===== src/rtl/llc_arb_pkg.sv =====
// Shared types and helpers for the LLC input arbiter.
// Line address and set widths come from LINE_ADDR_BITS / LLC_SET_BITS when the
// build provides them; the fallbacks below keep a standalone build complete.
`ifndef LINE_ADDR_BITS
`define LINE_ADDR_BITS 16
`endif
`ifndef LLC_SET_BITS
`define LLC_SET_BITS 6
`endif

package llc_arb_pkg;

  localparam int LLC_ADDR_W = `LINE_ADDR_BITS;
  localparam int LLC_SET_W  = `LLC_SET_BITS;
  localparam int LLC_TAG_W  = LLC_ADDR_W - LLC_SET_W;
  // Wide enough for all five LLC input classes (rst/rsp/req/dma/resume).
  localparam int LLC_SRC_W  = 3;

  // One arbitration decision as seen by the lookup stage.
  typedef struct packed {
    logic [LLC_SRC_W-1:0] src;
    logic [LLC_SET_W-1:0] set;
    logic [LLC_TAG_W-1:0] tag;
  } arb_entry_t;

  // Set is the low part of the line address, tag the remainder.
  function automatic arb_entry_t split_line_addr(input logic [LLC_SRC_W-1:0]  src,
                                                 input logic [LLC_ADDR_W-1:0] addr);
    arb_entry_t e;
    e.src = src;
    e.set = addr[LLC_SET_W-1:0];
    e.tag = addr[LLC_ADDR_W-1:LLC_SET_W];
    return e;
  endfunction

endpackage


===== src/rtl/llc_arb_fifo.sv =====
// Circular decision FIFO between the arbiter and the LLC lookup stage.
// Head entry reads as all-zero while the FIFO is empty.
module llc_arb_fifo
  import llc_arb_pkg::*;
#(
  parameter int DEPTH = 2
) (
  input  logic                         clk,
  input  logic                         rst,
  input  logic                         push,
  input  logic                         pop,
  input  arb_entry_t                   din,
  output arb_entry_t                   dout,
  output logic [$clog2(DEPTH+1)-1:0]   count,
  output logic                         full,
  output logic                         empty
);

  localparam int PTR_W = (DEPTH > 1) ? $clog2(DEPTH) : 1;
  localparam int CNT_W = $clog2(DEPTH + 1);

  arb_entry_t       mem_r [DEPTH];
  logic [PTR_W-1:0] wr_ptr_r;
  logic [PTR_W-1:0] rd_ptr_r;
  logic [CNT_W-1:0] count_r;

  // Pointers wrap at DEPTH, which need not be a power of two.
  function automatic logic [PTR_W-1:0] next_ptr(input logic [PTR_W-1:0] ptr);
    if (ptr == PTR_W'(DEPTH - 1)) begin
      return '0;
    end else begin
      return ptr + PTR_W'(1);
    end
  endfunction

  // Storage, pointers and occupancy; reset discards every queued entry.
  always_ff @(posedge clk or posedge rst) begin
    if (rst) begin
      for (int i = 0; i < DEPTH; i++) begin
        mem_r[i] <= '0;
      end
      wr_ptr_r <= '0;
      rd_ptr_r <= '0;
      count_r  <= '0;
    end else begin
      if (push) begin
        mem_r[wr_ptr_r] <= din;
        wr_ptr_r        <= next_ptr(wr_ptr_r);
      end
      if (pop) begin
        rd_ptr_r <= next_ptr(rd_ptr_r);
      end
      case ({push, pop})
        2'b10:   count_r <= count_r + CNT_W'(1);
        2'b01:   count_r <= count_r - CNT_W'(1);
        default: count_r <= count_r;
      endcase
    end
  end

  assign count = count_r;
  assign full  = (count_r == CNT_W'(DEPTH));
  assign empty = (count_r == CNT_W'(0));
  assign dout  = empty ? '0 : mem_r[rd_ptr_r];

endmodule


===== src/rtl/llc_input_arbiter.sv =====
// LLC input arbiter: fixed-priority source select (index 0 highest) under
// per-source block masks, decision FIFO, idle flag and stalled-line match.
// Optional starvation aging is enabled by defining LLC_ARB_AGING_EN.
`ifndef LINE_ADDR_BITS
`define LINE_ADDR_BITS 16
`endif
`ifndef LLC_SET_BITS
`define LLC_SET_BITS 6
`endif

module llc_input_arbiter
  import llc_arb_pkg::*;
#(
  parameter int NUM_SRC   = 4,
  parameter int DEPTH     = 2,
  parameter int ADDR_W    = `LINE_ADDR_BITS,
  parameter int SET_W     = `LLC_SET_BITS,
  parameter int MATCH_SRC = 1,
  parameter int AGE_MAX   = 8
) (
  input  logic                                         clk,
  input  logic                                         rst,
  input  logic [NUM_SRC-1:0]                           src_valid,
  input  logic [NUM_SRC-1:0]                           src_block,
  input  logic [NUM_SRC*ADDR_W-1:0]                    src_addr,
  output logic [NUM_SRC-1:0]                           src_grant,
  input  logic                                         hold,
  output logic                                         dec_valid,
  input  logic                                         dec_ready,
  output logic [((NUM_SRC > 1) ? $clog2(NUM_SRC) : 1)-1:0] dec_src,
  output logic [SET_W-1:0]                             dec_set,
  output logic [ADDR_W-SET_W-1:0]                      dec_tag,
  output logic                                         fifo_full,
  output logic [$clog2(DEPTH+1)-1:0]                   fifo_count,
  output logic                                         idle,
  input  logic                                         stall_valid,
  input  logic [SET_W-1:0]                             stall_set,
  input  logic [ADDR_W-SET_W-1:0]                      stall_tag,
  output logic                                         match_hit
);

  localparam int SRC_IDX_W = (NUM_SRC > 1) ? $clog2(NUM_SRC) : 1;
  localparam int TAG_W     = ADDR_W - SET_W;

  logic [NUM_SRC-1:0]   eligible_s;
  logic                 any_elig_s;
  logic                 fixed_hit_s;
  logic [SRC_IDX_W-1:0] fixed_idx_s;
  logic [SRC_IDX_W-1:0] winner_idx_s;
  logic                 push_s;
  logic                 pop_s;
  logic                 empty_s;
  logic [ADDR_W-1:0]    winner_addr_s;
  arb_entry_t           push_entry_s;
  arb_entry_t           head_s;
  logic                 idle_r;

  assign eligible_s = src_valid & ~src_block;
  assign any_elig_s = |eligible_s;

  // Lowest eligible index wins under fixed priority.
  always_comb begin
    fixed_hit_s = 1'b0;
    fixed_idx_s = '0;
    for (int i = NUM_SRC - 1; i >= 0; i--) begin
      if (eligible_s[i]) begin
        fixed_hit_s = 1'b1;
        fixed_idx_s = SRC_IDX_W'(i);
      end else begin
        fixed_hit_s = fixed_hit_s;
      end
    end
  end

`ifdef LLC_ARB_AGING_EN
  localparam int AGE_W = $clog2(AGE_MAX + 1);

  logic [AGE_W-1:0]     age_r [NUM_SRC];
  logic                 aged_hit_s;
  logic [SRC_IDX_W-1:0] aged_idx_s;

  // Lowest eligible source that has reached the starvation threshold.
  always_comb begin
    aged_hit_s = 1'b0;
    aged_idx_s = '0;
    for (int i = NUM_SRC - 1; i >= 0; i--) begin
      if (eligible_s[i] && (age_r[i] == AGE_W'(AGE_MAX))) begin
        aged_hit_s = 1'b1;
        aged_idx_s = SRC_IDX_W'(i);
      end else begin
        aged_hit_s = aged_hit_s;
      end
    end
  end

  assign winner_idx_s = aged_hit_s ? aged_idx_s : fixed_idx_s;

  // Age bookkeeping only moves on a grant, so it freezes under hold or full.
  always_ff @(posedge clk or posedge rst) begin
    if (rst) begin
      for (int i = 0; i < NUM_SRC; i++) begin
        age_r[i] <= '0;
      end
    end else if (push_s) begin
      for (int i = 0; i < NUM_SRC; i++) begin
        if (winner_idx_s == SRC_IDX_W'(i)) begin
          age_r[i] <= '0;
        end else if (eligible_s[i] && (age_r[i] != AGE_W'(AGE_MAX))) begin
          age_r[i] <= age_r[i] + AGE_W'(1);
        end else begin
          age_r[i] <= age_r[i];
        end
      end
    end
  end
`else
  assign winner_idx_s = fixed_idx_s;
`endif

  // No decision while frozen, full, or in the reset cycle itself.
  assign push_s = ~rst & fixed_hit_s & ~hold & ~fifo_full;
  assign pop_s  = dec_valid & dec_ready;

  assign winner_addr_s = src_addr[int'(winner_idx_s) * ADDR_W +: ADDR_W];
  assign push_entry_s  = split_line_addr(LLC_SRC_W'(winner_idx_s), LLC_ADDR_W'(winner_addr_s));

  // One-hot consume pulse to the winning source in the push cycle.
  always_comb begin
    src_grant = '0;
    if (push_s) begin
      src_grant[winner_idx_s] = 1'b1;
    end else begin
      src_grant = '0;
    end
  end

  llc_arb_fifo #(
    .DEPTH (DEPTH)
  ) u_fifo (
    .clk   (clk),
    .rst   (rst),
    .push  (push_s),
    .pop   (pop_s),
    .din   (push_entry_s),
    .dout  (head_s),
    .count (fifo_count),
    .full  (fifo_full),
    .empty (empty_s)
  );

  assign dec_valid = ~empty_s;
  assign dec_src   = SRC_IDX_W'(head_s.src);
  assign dec_set   = SET_W'(head_s.set);
  assign dec_tag   = TAG_W'(head_s.tag);

  // Stalled line drains: only a popped decision from the match source counts.
  assign match_hit = pop_s & stall_valid
                   & (head_s.src == LLC_SRC_W'(MATCH_SRC))
                   & (head_s.set == LLC_SET_W'(stall_set))
                   & (head_s.tag == LLC_TAG_W'(stall_tag));

  // Idle means nothing queued and nobody asking, as of the previous cycle.
  always_ff @(posedge clk or posedge rst) begin
    if (rst) begin
      idle_r <= 1'b0;
    end else begin
      idle_r <= (fifo_count == '0) & ~any_elig_s;
    end
  end

  assign idle = idle_r;

endmodule


===== config.mk =====
export PLATFORM = ihp-sg13g2
export DESIGN_NAME = llc_input_arbiter
export DESIGN_NICKNAME = d
export VERILOG_FILES = /design/src/rtl/llc_arb_pkg.sv /design/src/rtl/llc_arb_fifo.sv /design/src/rtl/llc_input_arbiter.sv
export SDC_FILE = /design/constraint.sdc
export NUM_CORES = 1
export LEC_CHECK = 0
export BUFFER_PORTS_ARGS = -buffer_cell sg13g2_buf_2
export CAP_MARGIN = 30
export CORE_AREA = 18 18 116 119
export DETAILED_ROUTE_END_ITERATION = 6
export DIE_AREA = 0 0 134 137
export GPL_TIMING_DRIVEN = 0
export PLACE_DENSITY = 0.88
export REMOVE_ABC_BUFFERS = 1
export SKIP_LAST_GASP = 1
export SYNTH_ARGS = -nofsm -noshare
export SYNTH_HDL_FRONTEND = slang
export SYNTH_HIERARCHICAL = 1
export SYNTH_SLANG_ARGS = --single-unit

===== constraint.sdc =====
create_clock -name clk -period 3.9 [get_ports clk]
set_clock_uncertainty 0.1 [all_clocks]
set_input_delay 0.39 -clock clk [delete_from_list [all_inputs] [get_ports clk]]
set_output_delay 0.39 -clock clk [all_outputs]
set_load 0.01 [all_outputs]

## Word-level counts from Yosys, hierarchy flattened

Cells that the tools add are included.

- Register bits: 43
- Latch bits: 0
- Bits in writable memories: 0
- Bits in read-only memories: 0
- Output and inout bits: 28
- Memories: 0

- Add/subtract/negate cells: 4
- Multipliers: 0
- Div/mod/pow operators: 0
- Magnitude comparators: 5
- Eq/ne operators: 6
- Shift-type cells: 1
- Multiplexer cells: 21
- Bitwise gates (word level): 18
- Reductions and logical operators: 5

Operator list:

| cell | number |
|---|---|
| 2-to-1 mux 19 bit | 5 |
| variable part select 64 x 7 -> 16 bit | 1 |
| bitwise mux 38 bit | 1 |
| demux 19 bit (select 1 bit) | 1 |
| equality test 10 bit | 1 |
| AND 1 bit | 9 |
| 2-to-1 mux 2 bit | 4 |
| 2-to-1 mux 1 bit | 7 |
| equality test 6 bit | 1 |
| inverter 1 bit | 5 |
| AND 4 bit | 1 |
| equality test 2 bit, second input constant | 2 |
| greater-or-equal comparator 2 bit, second input constant | 2 |
| 2-to-1 mux 4 bit | 1 |
| inverter 1 -> 2 bit | 2 |
| inverter 4 bit | 1 |
| one-hot mux 2 bit (2 select lines) | 1 |
| OR reduction 4 bit | 1 |
| equality test 3 x 1 -> 1 bit, second input constant | 1 |
| < comparator 2 x 3 -> 1 bit, second input constant | 1 |
| adder 1 bit, second input constant | 2 |
| adder 2 x 1 -> 2 bit, second input constant | 1 |
| demux 1 bit (select 2 bit) | 1 |
| equality test 2 x 1 -> 1 bit, second input constant | 1 |
| 6 further kinds | 7 |

## Depth between registers and ports, before layout

Gate-level depths: netlist of the first run.

- Depth in word-level cells: 11
- Mapped depth: 9
- Gate-level depth less buffers: 6

## By module

Netlist of the first run, hierarchy kept.

Modules (own cells, without submodules):

| module | instances | cells an instance | area each (um^2) | seq. area each (um^2) |
|---|---|---|---|---|
| llc_arb_fifo | 1 | 160 | 3,554.4 | 2,057.5 |
| llc_input_arbiter | 1 | 161 | 1,701.9 | 49.0 |

## Worst setup path after synthesis of the first run

No wires, ideal clock.

- Kind: register -> output
- From: register u_fifo.count_r[0] (netlist: u_fifo/count[0])
- To: output match_hit
- Arrival time: 1.258 ns
- Required time: 3.410 ns
- Slack: 2.152 ns
- Stages on the path, launching flop included: 8
- Path buffers: 1
- Cells stage by stage: dfrbpq_1 -> nor2_1 -> buf_1 -> a21oi_1 -> xnor2_1 -> nand4_1 -> or4_1 -> nor4_1

RTL lines:

| what | RTL line | text |
|---|---|---|
| start: declaration | llc_arb_fifo.sv:25 | `logic [CNT_W-1:0] count_r;` |
| start signal: assignment | llc_arb_fifo.sv:54 | `2'b10: count_r <= count_r + CNT_W'(1);` |
| start signal: assignment | llc_arb_fifo.sv:55 | `2'b01: count_r <= count_r - CNT_W'(1);` |
| start signal: assignment | llc_arb_fifo.sv:56 | `default: count_r <= count_r;` |
| logical NOT 2 bit | llc_arb_fifo.sv:63 | `assign empty = (count_r == CNT_W'(0));` |
| via empty_s | llc_input_arbiter.sv:52 | `logic empty_s;` |
| 2-to-1 mux 19 bit | llc_arb_fifo.sv:64 | `assign dout = empty ? '0 : mem_r[rd_ptr_r];` |
| via dec_set[2] | llc_input_arbiter.sv:31 | `output logic [SET_W-1:0] dec_set,` |
| equality test 6 bit | llc_input_arbiter.sv:159 | `& (head_s.set == LLC_SET_W'(stall_set))` |
| AND 1 bit | llc_input_arbiter.sv:159 |  |
| AND 1 bit | llc_input_arbiter.sv:160 | `& (head_s.tag == LLC_TAG_W'(stall_tag));` |
| end: declaration | llc_input_arbiter.sv:39 | `output logic match_hit` |

The timed path passes the listed nets, and every way through them passes these cells.

## Worst setup path after layout of the first run

- From: register u_fifo.rd_ptr_r
- To: output match_hit

- Word-level cells in the longest chain between the ends: 9

Ends and longest elaborated chain:

| what | RTL line | text |
|---|---|---|
| start: declaration | llc_arb_fifo.sv:24 | `logic [PTR_W-1:0] rd_ptr_r;` |
| start signal: assignment | llc_arb_fifo.sv:51 | `rd_ptr_r <= next_ptr(rd_ptr_r);` |
| inverter 1 -> 2 bit (implied by the code) (*) | llc_arb_fifo.sv:64 |  |
| 2-to-1 mux 19 bit (implied by the code) (*) (3 in a row) | llc_arb_fifo.sv:64 |  |
| 2-to-1 mux 19 bit (*) | llc_arb_fifo.sv:64 |  |
| equality test 3 x 1 -> 1 bit | llc_input_arbiter.sv:158 | `& (head_s.src == LLC_SRC_W'(MATCH_SRC))` |
| AND 1 bit | llc_input_arbiter.sv:158 |  |
| AND 1 bit | llc_input_arbiter.sv:159 |  |
| AND 1 bit (*) | llc_input_arbiter.sv:160 |  |

Every way passes the cells marked *; elsewhere a longest branch is shown, timed or not. The select of a mux whose other input is x is not followed.

==> results of run 1 <==
[sequential cells by signal (all words and copies together), names as in the netlist]
register and flops:
u_fifo/mem_r 38, idle 1, u_fifo/rd_ptr_r 1, u_fifo/count 2, u_fifo/wr_ptr_r 1
[worst register-to-register path, stage by stage, from the launching register on]
cell and delay [ns]:
dfrbpq_1 0.22, nor2b_1 0.10, or3_1 0.21, a21oi_1 0.28, nor2b_2 0.18, buf_1 0.18
buf_1 0.28, mux2_2 0.24
[worst paths after layout]
check / from / endpoint / slack (ns) / cells after the start
max: u_fifo/rd_ptr_r / match_hit / 1.41 / 10
min: u_fifo/mem_r[4] / u_fifo/mem_r[4] / 0.22 / 1
max reg2reg: u_fifo/count[1] / u_fifo/mem_r[34] / 1.99 / 7
min reg2reg: u_fifo/mem_r[4] / u_fifo/mem_r[4] / 0.22 / 1
max in group asynchronous: rst / u_fifo/mem_r[33] / 2.77 / 5
min in group asynchronous: rst / idle / 0.27 / 2
[synthesized netlist by cell type (6+ instances only)]
| master | count |
|---|---|
| a21oi_1 | 21 |
| nor2b_1 | 6 |
| buf_2 | 6 |
| mux2_1 | 29 |
| a21o_1 | 16 |
| mux2_2 | 9 |
| o21ai_1 | 16 |
| buf_8 | 6 |
| dfrbpq_1 | 43 |
| nand2_1 | 52 |
| nand3_1 | 17 |
| nand4_1 | 20 |
| xnor2_1 | 19 |
| buf_1 | 6 |
| nand2b_1 | 22 |
[kinds of logic after synthesis]
family          after synthesis
flops                        43
buf+inv                      29
simple gates                135
xor+xnor                     21
compound gates               54
other cells                   1
mux                          38
[power by group]
part | internal, µW | switching, µW
sequential | 881 | 84.0
clock | 88.8 | 105
combinational | 365 | 355
[area by class of cell]
class	instances	area, µm²	area share, %
inverters	5	27.22	0.4205
repair buffers	164	1408	21.75
tie cells	2	14.52	0.2243
clock buffers	9	130.6	2.019
multi-input cells	248	2758	42.61
flip-flops and latches	43	2107	32.55
clock inverters	5	27.22	0.4205
[routing by layer]
layer,part of all wire [%],up-vias
Metal1,-,1455
Metal2,53,1422
Metal5,0,-
Metal3,43,112
Metal4,4.5,0
[per-stage QoR]
| stage | area [µm²] | cells | util, % | hold slack (ns) |
|---|---|---|---|---|
| 2_1_floorplan | 4906 | 298 | - | 0.1848 |
| 3_3_place_gp | 5995 | 418 | 62.60 | 0.1979 |
| 3_5_place_dp | 6314 | 462 | 65.93 | 0.2107 |
| 4_1_cts | 6472 | 476 | 67.58 | 0.2234 |
| 5_1_grt | 6472 | 476 | 67.58 | 0.2341 |
| 6_report | 6472 | 476 | 67.58 | 0.2234 |
==> flow_summary.json, run 1 <==
{
  "status": "finished, final reports clean",
  "synth.ff_latch_count": 43,
  "viasPerCell": 6.279,
  "power.total_uw": 1879,
  "grt_pass1_wl_um": 21150,
  "finalSetupTns_ns": 0,
  "htreeDepth": 3,
  "cp_top_family": "buffers and inverters",
  "cts_buffer_depth": 2,
  "hold_violations": 0,
  "die_h_um": 137,
  "antennaDiodeCount": 0,
  "vias": 2989,
  "slew_headroom_pct": 88.33,
  "wl_metal4_um": 647,
  "syn_area_per_cell_um2": 16.37,
  "die_x_um": 134,
  "synth_comb_area_leader": "simple AND/OR/NAND/NOR gates",
  "hold_path.class": "register to register",
  "syn_inst": 321,
  "io_buffers": 120,
  "wl_um": 14470,
  "initial_core_util_pct": 54.89,
  "critical_path_arrival_ns": 2.00,
  "core_area_um2": 9576,
  "max_freq_ghz": 0.4016,
  "antenna_found_initial": 0,
  "final_common_cell": "buf_2",
  "tritoncts": "done",
  "critPathLaunchType": "register",
  "final_cell_mix": "buf_2, nand2_1, buf_1",
  "muxShareOfSynthArea_pct": 13.43,
  "min_period_ns": 2.490,
  "grt-busiest-layer": "Metal2",
  "grt_max_degree": 9,
  "ctsResizeCount": 0,
  "synthXorXnorAreaFrac_pct": 5.799,
  "p_leak_uw": 0.2313,
  "drt-pass1-iter-count": 4,
  "drive_gt1_share_pct": 30.25,
  "crit_buf_inv": 4,
  "synth-simple-area-share_pct": 22.78,
  "route.detailed.drc": 0,
  "synth_compound_area_share_pct": 10.46,
  "critPathSlowestCell": "or4_1",
  "dp_slack_ns": 1.368,
  "gp_congestion": 0.5446,
  "post-cts-setup-buffers": 0,
  "cts-buffers-inserted": 9,
  "cts_sinks": 43,
  "ys_dominant_reg_cell": "dfrbpq_1",
  "synth-warning-count": 4,
  "crit_fanout": 8,
  "required_ns": 3.41,
  "wl_metal3_um": 6193,
  "grt_use_metal4_pct": 0.3990,
  "drv_fanout": 0,
  "drv_slew": 0,
  "powerDensity_nw_per_um2": 290.3,
  "ys_seq_area_share_pct": 40.08,
  "pin_count": 121,
  "final_nets": 566,
  "rows": 26,
  "syn2layout_area_growth_pct": 23.13,
  "crit_path_frequent_cell": "buf_1",
  "synthTopCellsByArea": "dfrbpq_1, mux2_1, nand2_1",
  "die_area_um2": 18360,
  "slowest_delay_ns": 0.23,
  "worstPathCellList": "buf_1 -> buf_1 -> buf_1 -> nand2_1 -> a21oi_1 -> xnor2_1 -> nand4_1 -> or4_1 -> nor4_1 -> buf_2",
  "routedLengthmetal2_um": 7628,
  "antenna_left": 0,
  "cts.clk_slew.worst_paths_ns": 0.05,
  "ys_types": 29,
  "netlist.area_leader.share_pct": 40.08,
  "finalCritPeriodShare_pct": 63.85,
  "ir_drop_uv": 2763,
  "critical_path_class": "register to output port",
  "endpoint_kind": "output port",
  "tightest_slew_ns": 0.2926,
  "synth_top_area_cell": "dfrbpq_1",
  "dp_hpwl_um": 11800,
  "wl_per_cell_um": 30.40,
  "setup_violations": 0,
  "clk_latency_ns": 0.23,
  "drv_cap": 0,
  "tap_cells": 0,
  "fin_ws_ns": 1.410,
  "grt_use_total_pct": 10.50,
  "clockRootBuffer": "buf_4",
  "grt_pass1_vias": 2867,
  "cts_hold_buf": 0,
  "overflow": 0,
  "n_fill_cell": 483,
  "use_metal2_pct": 27.16,
  "netlist_area_um2": 5256,
  "grt_use_metal3_pct": 15.68,
  "drt_iter0_drc": 206,
  "rsz0062_at_grt": "false"
}
No activity file was read; power rests on OpenSTA's default activity.
==> run 2: changes to the inputs <==
--- a/config.mk
+++ b/config.mk
@@ -5,13 +5,14 @@
 export SDC_FILE = /design/constraint.sdc
 export NUM_CORES = 1
 export LEC_CHECK = 0
+export ABC_AREA = 1
 export BUFFER_PORTS_ARGS = -buffer_cell sg13g2_buf_2
 export CAP_MARGIN = 30
-export CORE_AREA = 18 18 116 119
+export CORE_AREA = 18 18 128 131
 export DETAILED_ROUTE_END_ITERATION = 6
-export DIE_AREA = 0 0 134 137
+export DIE_AREA = 0 0 146 149
 export GPL_TIMING_DRIVEN = 0
-export PLACE_DENSITY = 0.88
+export PLACE_DENSITY = 0.76
 export REMOVE_ABC_BUFFERS = 1
 export SKIP_LAST_GASP = 1
 export SYNTH_ARGS = -nofsm -noshare
==> constraint.sdc (replaced) <==
create_clock -name clk -period 2.2 [get_ports clk]
set_clock_uncertainty 0.1 [all_clocks]
set_input_delay 0.22 -clock clk [delete_from_list [all_inputs] [get_ports clk]]
set_output_delay 0.22 -clock clk [all_outputs]
set_load 0.01 [all_outputs]
==> flow_summary.json, run 2 <==
{
  "synthTopCellsByArea": "dfrbpq_1, nand2_1, o21ai_1",
  "finalCritPeriodShare_pct": 91.46,
  "ys_dominant_reg_cell": "dfrbpq_1",
  "max_freq_ghz": 0.4970,
  "ir_drop_uv": 5594,
  "cts_buffer_depth": 2,
  "antennaDiodeCount": 0,
  "grt_pass1_vias": 3397,
  "hold_violations": 0,
  "cts_sinks": 43,
  "rsz0062_at_grt": "false",
  "largest_reg_flops": 38,
  "min_period_ns": 2.012,
  "die_x_um": 146,
  "n_fill_cell": 729,
  "tritoncts": "done",
  "wl_um": 13450,
  "powerDensity_nw_per_um2": 472.1,
  "p_leak_uw": 0.3586,
  "drive_gt1_share_pct": 23.15,
  "final_cell_mix": "nand2_1, buf_2, inv_1",
  "slew_headroom_pct": 90.31,
  "hold_slack_ns": 0.1100,
  "antenna_left": 0,
  "rows": 29,
  "ys_top_cells_by_count": "nand2_1, inv_1, nor2_1",
  "setup_violations": 0,
  "route.detailed.drc": 0,
  "pin_count": 121,
  "regMostFlops": "u_fifo/mem_r",
  "die_h_um": 149,
  "htreeDepth": 3,
  "cts_hold_buf": 0,
  "fin_ws_ns": 0.1879,
  "syn_inst": 456,
  "post-cts-setup-buffers": 0,
  "critical_path_arrival_ns": 1.69,
  "hold_path.class": "input pin to async pin",
  "synth_most_common_cell": "nand2_1",
  "clockRootBuffer": "buf_4",
  "tap_cells": 0,
  "core_area_um2": 12000,
  "dp_hpwl_um": 11400,
  "endpoint_kind": "output port",
  "gp_congestion": 0.5749,
  "postLayoutCoreUtil_pct": 55.88,
  "netlist_area_um2": 5483,
  "syn_area_per_cell_um2": 12.02,
  "die_area_um2": 21750,
  "final_nets": 699,
  "critPathLaunchType": "register",
  "dp_slack_ns": 0.1778,
  "cts-buffers-inserted": 9,
  "grt_max_degree": 9,
  "synth_top_area_cell": "dfrbpq_1",
  "slowest_delay_ns": 0.24,
  "drt-pass1-iter-count": 4,
  "vias": 3207,
  "grt_use_total_pct": 8.390,
  "tightest_slew_ns": 0.2429,
  "viasPerCell": 5.266,
  "overflow": 0,
  "drt_iter0_drc": 181,
  "netlist.area_leader.share_pct": 38.42,
  "grt_pass1_wl_um": 20760,
  "io_buffers": 120,
  "syn2layout_area_growth_pct": 22.27,
  "synth.ff_latch_count": 43,
  "final_common_cell": "nand2_1",
  "critPathSlowestCell": "dfrbpq_2",
  "drv_cap": 0,
  "antenna_found_initial": 0,
  "worstPathCellList": "buf_2 -> inv_2 -> buf_1 -> buf_4 -> nand2_1 -> a21oi_1 -> xnor2_1 -> nand2_1 -> nor2_1 -> nand3_1 -> nor2b_1 -> buf_2",
  "wl_per_cell_um": 22.08,
  "drv_fanout": 0,
  "status": "finished, final reports clean",
  "crit_fanout": 8,
  "drv_slew": 0,
  "finalSetupTns_ns": 0,
  "initial_core_util_pct": 45.70,
  "synth-warning-count": 4,
  "cts.clk_slew.worst_paths_ns": 0.04,
  "ys_types": 24,
  "ys_seq_area_share_pct": 38.42,
  "required_ns": 1.88,
  "critical_path_class": "register to output port",
  "clk_latency_ns": 0.22
}
==> run 2: final timing paths <==
path | to | slack [ns] | cells after the start | startpoint
worst max-delay path | match_hit | 0.19 | 12 | u_fifo/rd_ptr_r
worst max register to register | u_fifo/mem_r[10] | 0.58 | 10 | u_fifo/count[1]
max in group asynchronous | u_fifo/mem_r[2] | 1.35 | 4 | rst
worst min-delay path | idle | 0.11 | 2 | rst
min in group clk | u_fifo/rd_ptr_r | 0.16 | 4 | dec_ready
worst min register to register | u_fifo/mem_r[28] | 0.19 | 2 | u_fifo/mem_r[28]
==> run 2: layout make-up <==
type / instances / area, µm² / area share (%)
clock inverters: 5 / 27.22 / 0.4060
clock buffers: 9 / 130.6 / 1.949
multi-input cells: 338 / 2749 / 41.00
inverters: 53 / 292.1 / 4.357
tie cells: 1 / 7.258 / 0.1083
flip-flops and latches: 43 / 2108 / 31.45
repair buffers: 160 / 1390 / 20.73
==> run 2: stage by stage <==
step / total power (µW) / area, µm² / instances
after floorplan: 2337 / 5155 / 435
after global placement: 2762 / 6243 / 555
after detailed placement: 2854 / 6541 / 596
after CTS: 3184 / 6704 / 610
after global routing: 3392 / 6704 / 609
final: 3165 / 6704 / 609
==> run 2: what timing repair did <==
action                                  CTS  global route
endpoints found under the setup margin    1             1
hold endpoints to repair                  0             0
gates resized for setup                   3             2
==> run 2: power by group <==
group          total (µW)  switching (µW)  internal, µW
clock                 324             166           157
sequential           1670             130          1540
combinational        1170             689           480
total                3160             985          2180
==> run 2: cells by family (layout without fill, tap and decap cells) <==
group	count (synthesis)	in the layout	share of synthesized area (%)
other cells	1	1	0.1324
flops	43	43	38.42
xor+xnor	5	5	1.324
simple gates	268	268	38.02
compound gates	65	65	10.79
buf+inv	74	227	11.32
==> run 2: metal layers <==
layer   track usage (%)  wire, µm  share of wire, %
Metal2            21.00      6843                51
Metal3            13.56      6287                47
Metal5                0         0                 0
Metal4                0       318               2.4
==> run 2: critical path, delay by kind of cell, from the launching register on <==
family	cells	cell delay [ns]
flip-flops	1	0.24
XOR/XNOR	1	0.13
buffers and inverters	5	0.56
AO/OA/AOI/OAI	1	0.13
AND/OR/NAND/NOR	5	0.41
==> run 3: changes to the inputs <==
--- a/config.mk
+++ b/config.mk
@@ -6,13 +6,13 @@
 export NUM_CORES = 1
 export LEC_CHECK = 0
 export ABC_AREA = 1
-export BUFFER_PORTS_ARGS = -buffer_cell sg13g2_buf_2
 export CAP_MARGIN = 30
-export CORE_AREA = 18 18 128 131
+export CORE_AREA = 18 18 117 120
 export DETAILED_ROUTE_END_ITERATION = 6
-export DIE_AREA = 0 0 146 149
+export DIE_AREA = 0 0 135 138
+export DONT_BUFFER_PORTS = 1
 export GPL_TIMING_DRIVEN = 0
-export PLACE_DENSITY = 0.76
+export PLACE_DENSITY = 0.77
 export REMOVE_ABC_BUFFERS = 1
 export SKIP_LAST_GASP = 1
 export SYNTH_ARGS = -nofsm -noshare
==> flow_summary.json, run 3 (synthesis results as in run 2) <==
{
  "status": "finished, final reports clean",
  "ff2ff_path_depth": 8,
  "crit_path_frequent_cell": "nor2_1",
  "postLayoutCoreUtil_pct": 58.74,
  "gp_congestion": 0.6105,
  "hold_path.class": "input pin to async pin",
  "final_cell_mix": "nand2_1, inv_1, nor2_1",
  "p_leak_uw": 0.2672,
  "regMostFlops": "u_fifo/mem_r",
  "initial_core_util_pct": 56.70,
  "antennaDiodeCount": 0,
  "hold_slack_ns": 0.02313,
  "ir_drop_uv": 6874,
  "vias": 2852,
  "final_nets": 579,
  "cts_hold_buf": 0,
  "clockRootBuffer": "buf_4",
  "route.detailed.drc": 0,
  "rows": 26,
  "r2r_slack_ns": 0.55,
  "io_buffers": 0,
  "finalSetupTns_ns": 0,
  "cts.clk_slew.worst_paths_ns": 0.04,
  "largest_reg_flops": 38,
  "cp_top_family": "simple AND/OR/NAND/NOR gates",
  "rr_endpoint": "u_fifo/mem_r[9]",
  "finalCritPeriodShare_pct": 89.47,
  "wl_um": 12250,
  "cts_sinks": 43,
  "drv_cap": 0,
  "tap_cells": 0,
  "critPathLaunchType": "register",
  "antenna_found_initial": 0,
  "syn2layout_area_growth_pct": 3.607,
  "worstPathCellList": "nor2_1 -> buf_1 -> buf_1 -> a21oi_1 -> nor2_1 -> nor2_1 -> nand2_1 -> nor2_1 -> nand3_1 -> nor2b_2",
  "core_area_um2": 9671,
  "critical_path_class": "register to output port",
  "slowest_delay_ns": 0.27,
  "clk_latency_ns": 0.22,
  "drive_gt1_share_pct": 6.748,
  "overflow": 0,
  "required_ns": 1.88,
  "n_fill_cell": 568,
  "grt_max_degree": 9,
  "htreeDepth": 3,
  "setup_violations": 0,
  "crit_fanout": 8,
  "max_freq_ghz": 0.5080,
  "drt-pass1-iter-count": 4,
  "drv_fanout": 0,
  "critical_path_arrival_ns": 1.65,
  "die_h_um": 138,
  "tightest_slew_ns": 0.2568,
  "viasPerCell": 5.832,
  "grt_pass1_vias": 2955,
  "antenna_left": 0,
  "die_area_um2": 18630,
  "grt_use_total_pct": 9.038,
  "crit_buf_inv": 2,
  "critPathSlowestCell": "dfrbpq_1",
  "die_x_um": 135,
  "drt_iter0_drc": 164,
  "pin_count": 121,
  "tritoncts": "done",
  "endpoint_kind": "output port",
  "rr_startpoint": "u_fifo/count[0]",
  "grt_pass1_wl_um": 18660,
  "rsz0062_at_grt": "false",
  "min_period_ns": 1.968,
  "dp_slack_ns": 0.1299,
  "cts-buffers-inserted": 9,
  "powerDensity_nw_per_um2": 533.5,
  "final_common_cell": "nand2_1",
  "fin_ws_ns": 0.2316,
  "hold_violations": 0,
  "slew_headroom_pct": 89.76,
  "drv_slew": 0,
  "cts_buffer_depth": 2,
  "wl_per_cell_um": 25.05,
  "post-cts-setup-buffers": 0,
  "dp_hpwl_um": 10190
}
-- run 3: cell types whose count changed in the layout (fill, tap and decap cells not counted) --
cell     change
a21oi_1     -10
buf_1        -1
nor2b_2      +1
nor2b_1      -1
buf_4        +1
a21oi_2     +10
buf_2      -120
-- run 3: layout make-up --
cell class,instances,area (µm²),area share [%]
multi-input combinational,338,2807,49.41
timing repair buffer,40,308.4,5.430
tie,1,7.258,0.1278
sequential,43,2108,37.11
clock inverter,5,27.22,0.4791
clock buffer,9,130.6,2.300
inverter,53,292.1,5.142
-- run 3: layer usage --
layer,wire (µm),vias to the layer above,global-route usage (%)
Metal3,5945,70,14.95
Metal1,-,1510,-
Metal2,5925,1272,21.77
Metal4,380,0,0.07337
Metal5,0,-,0
-- run 3: how the worst max path moves through the flow --
| stage | from | end | slack (ns) | cells past startpoint |
|---|---|---|---|---|
| 2_1_floorplan | src_valid[0] | u_fifo/mem_r[19] | 0.59 | 8 |
| 3_3_place_gp | u_fifo/count[0] | match_hit | 0.03 | 9 |
| 3_5_place_dp | u_fifo/rd_ptr_r | match_hit | 0.13 | 12 |
| 4_1_cts | u_fifo/rd_ptr_r | match_hit | 0.02 | 12 |
| 5_1_grt | u_fifo/count[0] | match_hit | 0.02 | 11 |
| 6_report | u_fifo/count[0] | match_hit | 0.23 | 10 |
-- run 3: per-stage QoR --
stage                     cell area, µm²  power (µW)  std cells
after global placement              5155        2562        435
after global routing                5681        3234        489
after detailed placement            5452        2656        476
final                               5681        3031        489
after CTS                           5668        3029        490
after floorplan                     5155        2337        435
-- run 3: where the power goes --
part           internal (µW)  total (µW)  switching, µW
Sequential              1540        1680            139
Clock                    157         331            173
Combinational            351        1020            668
Total                   2050        3030            980
-- run 3: timing repair --
action,4_1_cts,5_1_grt
pin swaps,0,0
gates cloned,0,0
endpoints found under the setup margin,1,1
gates resized for setup,12,6
